==> src/rtl/rotsq_ctrl.sv <==
// rotsq_ctrl -- position sequencer for the rotating-square display.
//
// The square walks a loop of 8 slots: the upper half of digits 3..0
// (pos 0..3), then the lower half of digits 0..3 (pos 4..7). The position
// advances either at a prescaled rate (en=1) or once per single-step
// handshake (en=0).
//
// Ports:
//   clock     in   system clock, rising edge
//   reset     in   synchronous, active-low
//   en        in   1 = free-run rotation, 0 = hold / single-step mode
//   cw        in   direction: 1 = pos+1 mod 8, 0 = pos-1 mod 8
//   step_req  in   single-step request (level, 4-phase handshake)
//   step_ack  out  single-step acknowledge
//   pos       out  current square position 0..7 (registered)
//   top       out  1 = upper square, 0 = lower square
//   anode     out  active-low digit enable, one-hot-low
//   tick      out  prescaler terminal pulse (observation only)
module rotsq_ctrl #(
    parameter int unsigned           TICK_W   = 24,
    parameter logic [TICK_W-1:0]     TICK_MAX = 24'd12_499_999
) (
    input  logic       clock,
    input  logic       reset,
    input  logic       en,
    input  logic       cw,
    input  logic       step_req,
    output logic       step_ack,
    output logic [2:0] pos,
    output logic       top,
    output logic [3:0] anode,
    output logic       tick
);

    typedef enum logic [1:0] {
        S_IDLE,
        S_RUN,
        S_ACK,
        S_REL
    } state_t;

    state_t            state;
    state_t            state_next;
    logic [TICK_W-1:0] cnt;
    logic [TICK_W-1:0] cnt_next;
    logic [2:0]        pos_next;
    logic [2:0]        pos_step;
    logic              at_max;

    // Candidate next position; 3-bit arithmetic gives the 7->0 / 0->7 wrap.
    assign pos_step = cw ? (pos + 3'd1) : (pos - 3'd1);
    assign at_max   = (cnt == TICK_MAX);

    always_ff @(posedge clock) begin
        if (!reset) begin
            state <= S_IDLE;
            cnt   <= '0;
            pos   <= '0;
        end else begin
            state <= state_next;
            cnt   <= cnt_next;
            pos   <= pos_next;
        end
    end

    always_comb begin
        state_next = state;
        cnt_next   = cnt;
        pos_next   = pos;
        case (state)
            S_IDLE: begin
                // en wins over a pending step request.
                if (en) begin
                    state_next = S_RUN;
                    cnt_next   = '0;
                end else if (step_req) begin
                    pos_next   = pos_step;
                    state_next = S_ACK;
                end
            end
            S_RUN: begin
                // Dropping en freezes everything on that edge, even at terminal count.
                if (!en) begin
                    state_next = S_IDLE;
                end else if (at_max) begin
                    cnt_next = '0;
                    pos_next = pos_step;
                end else begin
                    cnt_next = cnt + 1'b1;
                end
            end
            S_ACK: begin
                state_next = step_req ? S_REL : S_IDLE;
            end
            S_REL: begin
                if (!step_req) begin
                    state_next = S_IDLE;
                end
            end
            default: begin
                state_next = S_IDLE;
            end
        endcase
    end

    assign step_ack = (state == S_ACK) || (state == S_REL);
    assign tick     = (state == S_RUN) && en && at_max;

    // Upper half runs digit 3..0, lower half runs digit 0..3.
    always_comb begin
        top   = ~pos[2];
        anode = 4'b1111;
        case (pos)
            3'd0:    anode = 4'b0111;
            3'd1:    anode = 4'b1011;
            3'd2:    anode = 4'b1101;
            3'd3:    anode = 4'b1110;
            3'd4:    anode = 4'b1110;
            3'd5:    anode = 4'b1101;
            3'd6:    anode = 4'b1011;
            3'd7:    anode = 4'b0111;
            default: anode = 4'b1111;
        endcase
    end

endmodule

==> config.mk <==
export PLATFORM = ihp-sg13g2
export DESIGN_NAME = rotsq_ctrl
export DESIGN_NICKNAME = d
export VERILOG_FILES = /design/src/rtl/rotsq_ctrl.sv
export SDC_FILE = /design/constraint.sdc
export NUM_CORES = 1
export LEC_CHECK = 0
export BUFFER_PORTS_ARGS = -buffer_cell sg13g2_buf_4
export CORE_ASPECT_RATIO = 0.8
export CORE_MARGIN = 20
export CORE_UTILIZATION = 60
export CTS_BUF_LIST = sg13g2_buf_2
export DETAILED_ROUTE_END_ITERATION = 10
export GPL_TIMING_DRIVEN = 0
export PLACE_DENSITY = 0.92
export SYNTH_ARGS = -nofsm -noshare
export SYNTH_HDL_FRONTEND = slang
export SYNTH_SLANG_ARGS = --single-unit
==> constraint.sdc <==
create_clock -name clock -period 2.37 [get_ports clock]
set_input_delay 0.474 -clock clock [delete_from_list [all_inputs] [get_ports clock]]
set_output_delay 0.474 -clock clock [all_outputs]
set_load 0.01 [all_outputs]
==> flow_metrics.tcl, run 1 <==
set metrics [dict create \
    outcome "finished clean" \
    startpoint_type "register" \
    max_fanout_violation_count 0 \
    die_area_mm2 0.0130 \
    post-synth-top-area-cell "dfrbpq_1" \
    period_needed_ns 1.85 \
    antenna_cells_inserted 0 \
    route.detailed.drc 0 \
    fmax_ghz 0.540 \
    yosys-top-cells-area "dfrbpq_1 (49%), nor2_1 (7.1%), xor2_1 (5.8%)" \
    finalHoldViolations 0 \
    clk-insertion-delay-late_ns 0.24 \
    tcrit_tclk_final 0.782 \
    yosysWarnings 1 \
    final-max-slew-violation-count 0 \
    num_tap_cells 0 \
    vias_per_cell 5.38 \
    placement.setup.worst_slack_ns 0.628 \
    path_clk_slew_ns 0.05 \
    synth_cell_type_count 29 \
    clockRootBuffer "buf_2" \
    clk_path_buf_depth 2 \
    setup.worst_path.class "register to primary output" \
    critical_path_required_ns 1.90 \
    cell_leakage_power_nw 86.7 \
    syn_inst 203 \
    grt_use_total 0.0613 \
    wl_per_cell_um 19.0 \
    grt_max_degree 9 \
    cts.repair_timing.setup_buffer_count 0 \
    hold_class "register to register" \
    sum_neg_setup_slack_ns 0 \
    first_pass_grt_wire_length_um 8880 \
    die_width_um 123 \
    area_growth_syn_to_layout_pct 17.4 \
    cts_buffers 9 \
    grt_pass1_vias 1567 \
    pin_count 15 \
    tritoncts "done" \
    first_iter_violations 132 \
    post_cts.resized_instances 0 \
    maxSlewHeadroom 0.881 \
    synth_area_mm2 0.00328 \
    drt_pre_antenna_iters 4 \
    globalRoute.totalOverflow 0 \
    ys_seq_elements 33 \
    endpoint_kind "primary output" \
    cts.sink_count 33 \
    num-nets-final 268 \
    actual_slew_at_the_worst_max_slew_pin_ns 0.299 \
    ant_nets 0 \
    finalClockSkew_ns 0.0110 \
    maxCapViolCount 0 \
    timing.final.setup_violations 0 \
    dpl.hpwl_um 3880 \
    die_h_um 106 \
    vias 1441 \
    avgSynthCellArea_um2 16.2 \
    antenna_found_initial 0 \
    ctsHtreeMaxLevel 3 \
    layout-drive-gt1-share 0.104 \
    timing.critical_path.cells "nand4_1, nor3_1, nand3_1, nor2_1, buf_4" \
    numPortBuffers 13 \
    initial_core_util 0.660 \
    worstPathMaxFanout 4 \
    slowest_delay_ns 0.29 \
    postLayoutSetupSlackWorst_ns 0.517 \
    power_density_mw_per_mm2 273 \
    rsz0062_at_grt "no" \
    rows 16 \
    yosysTopAreaCellShare 0.493 \
    worstPathArrival_ns 1.38 \
    drt-total-wl_um 5100 \
    gp_congestion 0.494 \
    cts_hold_buf 0 \
    peakVddDrop_uv 2390 \
    synth_sequential_area_ratio 0.493 \
    core-area_mm2 0.00496 \
    slowest_cell_on_the_critical_path "nand4_1" \
]
[cell usage after synthesis]
library cell,count
dfrbpq_1,33
nor2_1,32
nand3_1,19
nand2_1,13
xor2_1,13
inv_1,12
xnor2_1,10
a21oi_1,8
nand2b_1,7
nand4_1,7
nor3_1,7
buf_1,6
o21ai_1,6
a21o_1,5
and3_1,4
nor4_1,3
a22oi_1,2
mux2_1,2
nand3b_1,2
nor2b_1,2
nor3_2,2
a221oi_1,1
and2_1,1
and4_1,1
and4_2,1
nand2_2,1
nor4_2,1
or3_2,1
tiehi,1
[layout by cell type (no fill, tap or decap)]
cell type,count
a221oi_1,1
nand2_1,13
buf_4,13
xor2_1,13
and4_1,1
o21ai_1,6
inv_1,19
nor4_1,3
nand3b_1,2
nand4_1,7
nor2_1,32
nor3_1,7
nand3_1,19
and2_1,1
nor3_2,2
nor4_2,1
mux2_1,2
nor2b_1,2
and3_1,4
tiehi,33
buf_1,10
xnor2_1,10
dfrbpq_1,33
and4_2,1
a21o_1,5
buf_2,9
nand2b_1,7
or3_2,1
nand2_2,1
a21oi_1,8
a22oi_1,2
[routing by layer]
| metal | routed length, µm | GRT usage | vias up |
|---|---|---|---|
| Metal1 | - | - | 808 |
| Metal2 | 2740 | 0.163 | 601 |
| Metal3 | 2230 | 0.0936 | 30 |
| Metal4 | 117 | 0 | 2 |
| Metal5 | 2 | 0 | - |
[final timing paths]
check	start	end	slack, ns	cells past startpoint
max	cnt[2]	tick	0.52	5
min	cnt[19]	cnt[19]	0.33	2
max reg2reg	cnt[2]	cnt[19]	0.76	8
min reg2reg	cnt[19]	cnt[19]	0.33	2
[power by group]
group	total, mW	switching (mW)	internal [mW]
Clock	0.212	0.128	0.0833
Combinational	0.0762	0.0441	0.0321
Sequential	0.763	0.00611	0.757
[flip-flops by register name (all words and copies together), names as in the netlist]
name / count
pos: 3
anode: 4
state: 2
cnt: 24
[area by class of cell]
type                    instances  area (µm²)
flip-flops and latches         33        1620
clock buffers                   9        81.6
multi-input cells             151        1550
plain buffers                   6        43.5
clock inverters                 7        38.1
repair buffers                 17         218
tie cells                      33         240
inverters                      12        65.3
fillers                       217        1120
[worst max-delay path: cells and delay by family, from the launching register on]
family | cells | cell delay (ns)
buffers and inverters | 1 | 0.13
DFF | 1 | 0.22
and+or+nand+nor | 4 | 0.79
[metrics by stage]
stage          cells   util  hold slack, ns  cell area [µm²]  total power, mW
4_1_cts          268  0.775           0.327             3850             1.06
3_5_place_dp     252  0.751           0.310             3730            0.850
2_1_floorplan    235      -           0.282             3510            0.821
5_1_grt          268  0.775           0.355             3850             1.09
6_report         268  0.775           0.331             3850             1.05
3_3_place_gp     248  0.745           0.303             3700            0.846
[cells by family (layout without fill, tap and decap cells)]
family                 count (synthesis)  in the layout  synth area share
flip-flops                            33             33             0.493
AND/OR/NAND/NOR                      104            104             0.289
XOR/XNOR                              23             23             0.102
buffers and inverters                 18             51            0.0332
AO/OA/AOI/OAI                         22             22            0.0692
other                                  1             33           0.00221
multiplexers                           2              2            0.0111
(Power assumes the default switching activity.)
==> inputs of run 2 (changes only) <==
Settings changed: ABC_AREA set to 1.
Clock period 2.37 ns to 1.84 ns, I/O delays scaled along.
==> run 2 against run 1 <==
Sequential cell count unchanged. Sequential share of layout area rose by 0.44 points. Synthesized cell count up 14%. Non-clock buffer count shrank 5. Sequential power up 31%. Total power grew 32%. Clock power is 28% higher. First-iteration DRC count decreased by 15%. Worst hold slack got worse by 0.024 ns. Clock skew decreased by 0.0050 ns. Largest cell class unchanged. Largest power group unchanged.
==> flow_metrics.tcl, run 2 <==
set metrics [dict create \
    largest_reg_flops 24 \
    layout_commonest_cell "nand2_1" \
    core-area_mm2 0.00494 \
    maxSlewHeadroom 0.835 \
    worstPathArrival_ns 1.23 \
    cell_leakage_power_nw 85.2 \
    grt_pass1_vias 1568 \
    setup.worst_path.class "register to primary output" \
    cts_hold_buf 0 \
    yosysTopAreaCellShare 0.499 \
    actual_slew_at_the_worst_max_slew_pin_ns 0.414 \
    most_frequently_used_cell_type_in_the_post_synthesis_netlist "nand2_1" \
    syn_inst 231 \
    finalHoldViolations 0 \
    dpl.hpwl_um 4490 \
    finish.utilization 0.772 \
    post_cts.resized_instances 0 \
    cts_buffers 9 \
    fin_cells 295 \
    antenna_found_initial 0 \
    multiInputGateArea_mm2 0.00143 \
    drt-total-wl_um 5580 \
    worstPathMaxFanout 4 \
    grt_max_degree 9 \
    ant_nets 0 \
    timing.final.setup_violations 0 \
    tcrit_tclk_final 0.867 \
    first_pass_grt_wire_length_um 9000 \
    most-common-layout-cells "nand2_1 (42), inv_1 (36), dfrbpq_1 (33), tiehi (33), nor2_1 (29)" \
    vias 1586 \
    avgSynthCellArea_um2 14.0 \
    path_clk_slew_ns 0.05 \
    final-max-slew-violation-count 0 \
    peakVddDrop_uv 5830 \
    filler_cell_count 231 \
    route.detailed.drc 0 \
    tritoncts "done" \
    power_density_mw_per_mm2 364 \
    vias_per_cell 5.38 \
    layout-drive-gt1-share 0.122 \
    yosysWarnings 1 \
    cts.repair_timing.setup_buffer_count 0 \
    drt_pre_antenna_iters 4 \
    numPortBuffers 14 \
    sum_neg_setup_slack_ns 0 \
    cts.sink_count 33 \
    num-nets-final 295 \
    finalClockSkew_ns 0.00596 \
    yosys-top-cells-area "dfrbpq_1 (50%), nand2_1 (9.4%), nor2_1 (6.5%)" \
    timing.critical_path.cells "nand2_1, nor2_1, nand4_1, nor4_1, and2_1, buf_4" \
    maxCapViolCount 0 \
    die_width_um 122 \
    clockRootBuffer "buf_2" \
    regMostFlops "cnt" \
    register_area_mm2 0.00162 \
    globalRoute.totalOverflow 0 \
    gp_congestion 0.467 \
    pin_count 15 \
    max_fanout_violation_count 0 \
    fmax_ghz 0.627 \
    grt_use_total 0.0648 \
    stdcell_area_mm2 0.00381 \
    critical_path_required_ns 1.47 \
    antenna_cells_inserted 0 \
    clk-insertion-delay-late_ns 0.24 \
    hold_class "register to register" \
    area_growth_syn_to_layout_pct 17.6 \
    place_area_mm2 0.00369 \
    slowest_delay_ns 0.23 \
    synth_area_mm2 0.00324 \
    slowest_cell_on_the_critical_path "dfrbpq_1" \
    timing.hold.ws_ns 0.308 \
    endpoint_kind "primary output" \
    wl_per_cell_um 18.9 \
    rows 16 \
    ctsHtreeMaxLevel 3 \
    ys_top_cells_by_count "nand2_1 (42), dfrbpq_1 (33), inv_1 (29), nor2_1 (29), nand3_1 (20)" \
    post-synth-top-area-cell "dfrbpq_1" \
    synth_cell_type_count 22 \
    reg2regPathDepth 7 \
    initial_core_util 0.656 \
    period_needed_ns 1.59 \
    outcome "finished clean" \
    clk_path_buf_depth 2 \
    synth_sequential_area_ratio 0.499 \
    die_h_um 106 \
    place_inst 279 \
    rsz0062_at_grt "no" \
    num_tap_cells 0 \
    startpoint_type "register" \
    die_area_mm2 0.0129 \
    yosys_most_used_dff "dfrbpq_1" \
    timing.hold.worst_path_depth 2 \
    ys_seq_elements 33 \
    first_iter_violations 112 \
]
run 2: stage by stage:
| step | setup WS, ns | power [mW] |
|---|---|---|
| 2_1_floorplan | 0.513 | 1.08 |
| 3_3_place_gp | 0.188 | 1.12 |
| 3_5_place_dp | 0.143 | 1.13 |
| 4_1_cts | 0.230 | 1.39 |
| 5_1_grt | 0.144 | 1.43 |
| 6_report | 0.246 | 1.39 |
run 2: worst max-delay path: cells and delay by family, from the launching register on:
kind,cells,cell delay [ns]
and+or+nand+nor,5,0.65
buffers and inverters,1,0.10
DFF,1,0.23
run 2: routing by layer:
metal	vias up	wire, µm	GRT usage
Metal1	862	-	-
Metal2	675	2970	0.163
Metal5	-	42	0.000579
Metal3	41	2380	0.101
Metal4	8	186	0.00222
run 2: report_power, final:
part	switching, mW	total [mW]	internal, mW
Sequential	0.00944	0.998	0.989
Combinational	0.0678	0.116	0.0482
Clock	0.164	0.271	0.107
run 2: final timing paths:
path         slack (ns)    start       to
min reg2reg        0.31  cnt[17]  cnt[17]
max reg2reg        0.33   cnt[5]  cnt[18]
min                0.31  cnt[17]  cnt[17]
max                0.25  cnt[21]     tick
run 2: final cells by class:
| type | instances | share of cell area |
|---|---|---|
| inverters | 31 | 0.0453 |
| clock inverters | 7 | 0.0100 |
| plain buffers | 2 | 0.00381 |
| clock buffers | 9 | 0.0214 |
| multi-input cells | 164 | 0.375 |
| tie cells | 33 | 0.0629 |
| repair buffers | 16 | 0.0572 |
| flip-flops and latches | 33 | 0.424 |
run 2: kinds of logic (layout without fill, tap and decap cells):
logic type	Yosys count	in the layout	share of synthesized area
and+or+nand+nor	135	135	0.352
DFF	33	33	0.499
buffers and inverters	33	65	0.0577
AOI/OAI and AO/OA	26	26	0.0751
xor gates and xnor gates	3	3	0.0134
other	1	33	0.00224
==> inputs of run 3 (changes only) <==
Settings changed: ABC_AREA 1 to not set.
==> run 3 against run 2 <==
Sequential share of layout area fell by 0.70 points. Die area rose by 0.79%. Final cell count fell by 8.1%. Via count fell by 7.0%. Largest power group unchanged. Total power fell by 2.4%. Wire length fell by 7.3%. Combinational power fell by 15%. Critical path type unchanged. Non-clock buffer count rose by 8.
==> flow_metrics.tcl, run 3 (synthesis gave the netlist of run 1 again) <==
set metrics [dict create \
    finish.utilization 0.780 \
    critical_path_required_ns 1.47 \
    timing.final.setup_violations 0 \
    timing.hold.ws_ns 0.294 \
    period_needed_ns 1.66 \
    rsz0062_at_grt "no" \
    wl_metal2_um 2770 \
    worst_path_dominant_cell_family "simple AND/OR/NAND/NOR gates" \
    num_tap_cells 0 \
    actual_slew_at_the_worst_max_slew_pin_ns 0.296 \
    area_growth_syn_to_layout_pct 18.1 \
    largest_reg_flops 24 \
    worstPathArrival_ns 1.29 \
    timing.critical_path.cells "nand4_1, nor3_1, nand3_1, nor2_1, buf_4" \
    clockRootBuffer "buf_2" \
    regMostFlops "cnt" \
    wl_per_cell_um 19.1 \
    antenna_found_initial 0 \
    maxCapViolCount 0 \
    finalHoldViolations 0 \
    setup.worst_path.class "register to primary output" \
    slowest_delay_ns 0.23 \
    path_clk_slew_ns 0.05 \
    placement.setup.worst_slack_ns 0.204 \
    worstPathMaxFanout 5 \
    outcome "finished clean" \
    fmax_ghz 0.603 \
    max_fanout_violation_count 0 \
    cts_buffers 9 \
    layout-drive-gt1-share 0.107 \
    ctsHtreeMaxLevel 3 \
    endpoint_kind "primary output" \
    drt-total-wl_um 5170 \
    numPortBuffers 13 \
    initial_core_util 0.660 \
    timing.critical_path.buf_inv 1 \
    grt_max_degree 9 \
    grt_pass1_vias 1567 \
    grt_use_total 0.0613 \
    power_density_mw_per_mm2 349 \
    final-max-slew-violation-count 0 \
    antenna_cells_inserted 0 \
    drt_pre_antenna_iters 4 \
    clk_path_buf_depth 2 \
    clk-insertion-delay-late_ns 0.24 \
    cell_leakage_power_nw 85.1 \
    num-nets-final 271 \
    postLayoutSetupSlackWorst_ns 0.181 \
    route.detailed.drc 0 \
    pin_count 15 \
    globalRoute.totalOverflow 0 \
    maxSlewHeadroom 0.882 \
    peakVddDrop_uv 1950 \
    startpoint_type "register" \
    ant_nets 0 \
    dpl.hpwl_um 3880 \
    first_pass_grt_wire_length_um 8880 \
    tcrit_tclk_final 0.901 \
    die_area_mm2 0.0130 \
    die_width_um 123 \
    cts.sink_count 33 \
    finalClockSkew_ns 0.0111 \
    hold_class "input pin to register" \
    first_iter_violations 149 \
    core-area_mm2 0.00496 \
    gp_congestion 0.494 \
    metal4_length_um 161 \
    power.total_mw 1.35 \
    vias 1475 \
    rows 16 \
    die_h_um 106 \
    tritoncts "done" \
    metal3RoutedLength_um 2240 \
    vias_per_cell 5.44 \
    slowest_cell_on_the_critical_path "dfrbpq_1" \
    sum_neg_setup_slack_ns 0 \
    most-common-layout-cells "dfrbpq_1 (33), tiehi (33), nor2_1 (32)" \
]
[run 3: changes by cell type in the layout (fill, tap and decap cells not counted), moves of 8 or more]
cell,change
a21oi_1,-9
nand2_1,-29
buf_1,+8
xor2_1,+13
nor3_1,-10
inv_1,-17
[run 3: metrics by stage]
stage | cells | instance area, µm²
2_1_floorplan | 235 | 3510
4_1_cts | 268 | 3850
5_1_grt | 271 | 3870
3_5_place_dp | 252 | 3730
3_3_place_gp | 248 | 3700
6_report | 271 | 3870
[run 3: layer usage]
metal   vias up  track usage  part of all wire
Metal3       38       0.0936              0.43
Metal5        -            0           0.00077
Metal4        2            0             0.031
Metal1      814            -                 -
Metal2      621        0.163              0.54
[run 3: layout make-up]
cell class / instances / area [µm²]
Tie cell: 33 / 240
Buffer: 6 / 43.5
Clock inverter: 7 / 38.1
Sequential cell: 33 / 1620
Inverter: 12 / 65.3
Multi-Input combinational cell: 151 / 1550
Fill cell: 218 / 1090
Timing Repair Buffer: 20 / 241
Clock buffer: 9 / 81.6
[run 3: path summary, 6_finish.rpt]
kind              startpoint       end  slack, ns  cells after the start
setup / recovery     cnt[10]      tick       0.18                      5
hold / removal      step_req  state[1]       0.29                      3
setup reg to reg     cnt[10]   cnt[19]       0.31                      8
hold reg to reg      cnt[19]   cnt[19]       0.33                      2
[run 3: repair_timing]
item                       CTS  global route
gates resized for setup      0             0
setup buffers                0             3
hold buffers                 0             0
setup endpoints to repair    0             1
[run 3: worst register-to-register path, stage by stage, from the launching register on]
cell and delay (ns):
dfrbpq_1 0.23, nand4_1 0.22, nor3_1 0.17, nand3_1 0.19
nand2_1 0.12, a21o_1 0.12, buf_1 0.09, buf_1 0.17
a221oi_1 0.08
[run 3: report_power, final]
group | internal (mW) | total, mW | switching [mW]
clock | 0.107 | 0.271 | 0.164
sequential | 0.975 | 0.983 | 0.00812
combinational | 0.0414 | 0.0981 | 0.0567
total | 1.12 | 1.35 | 0.229
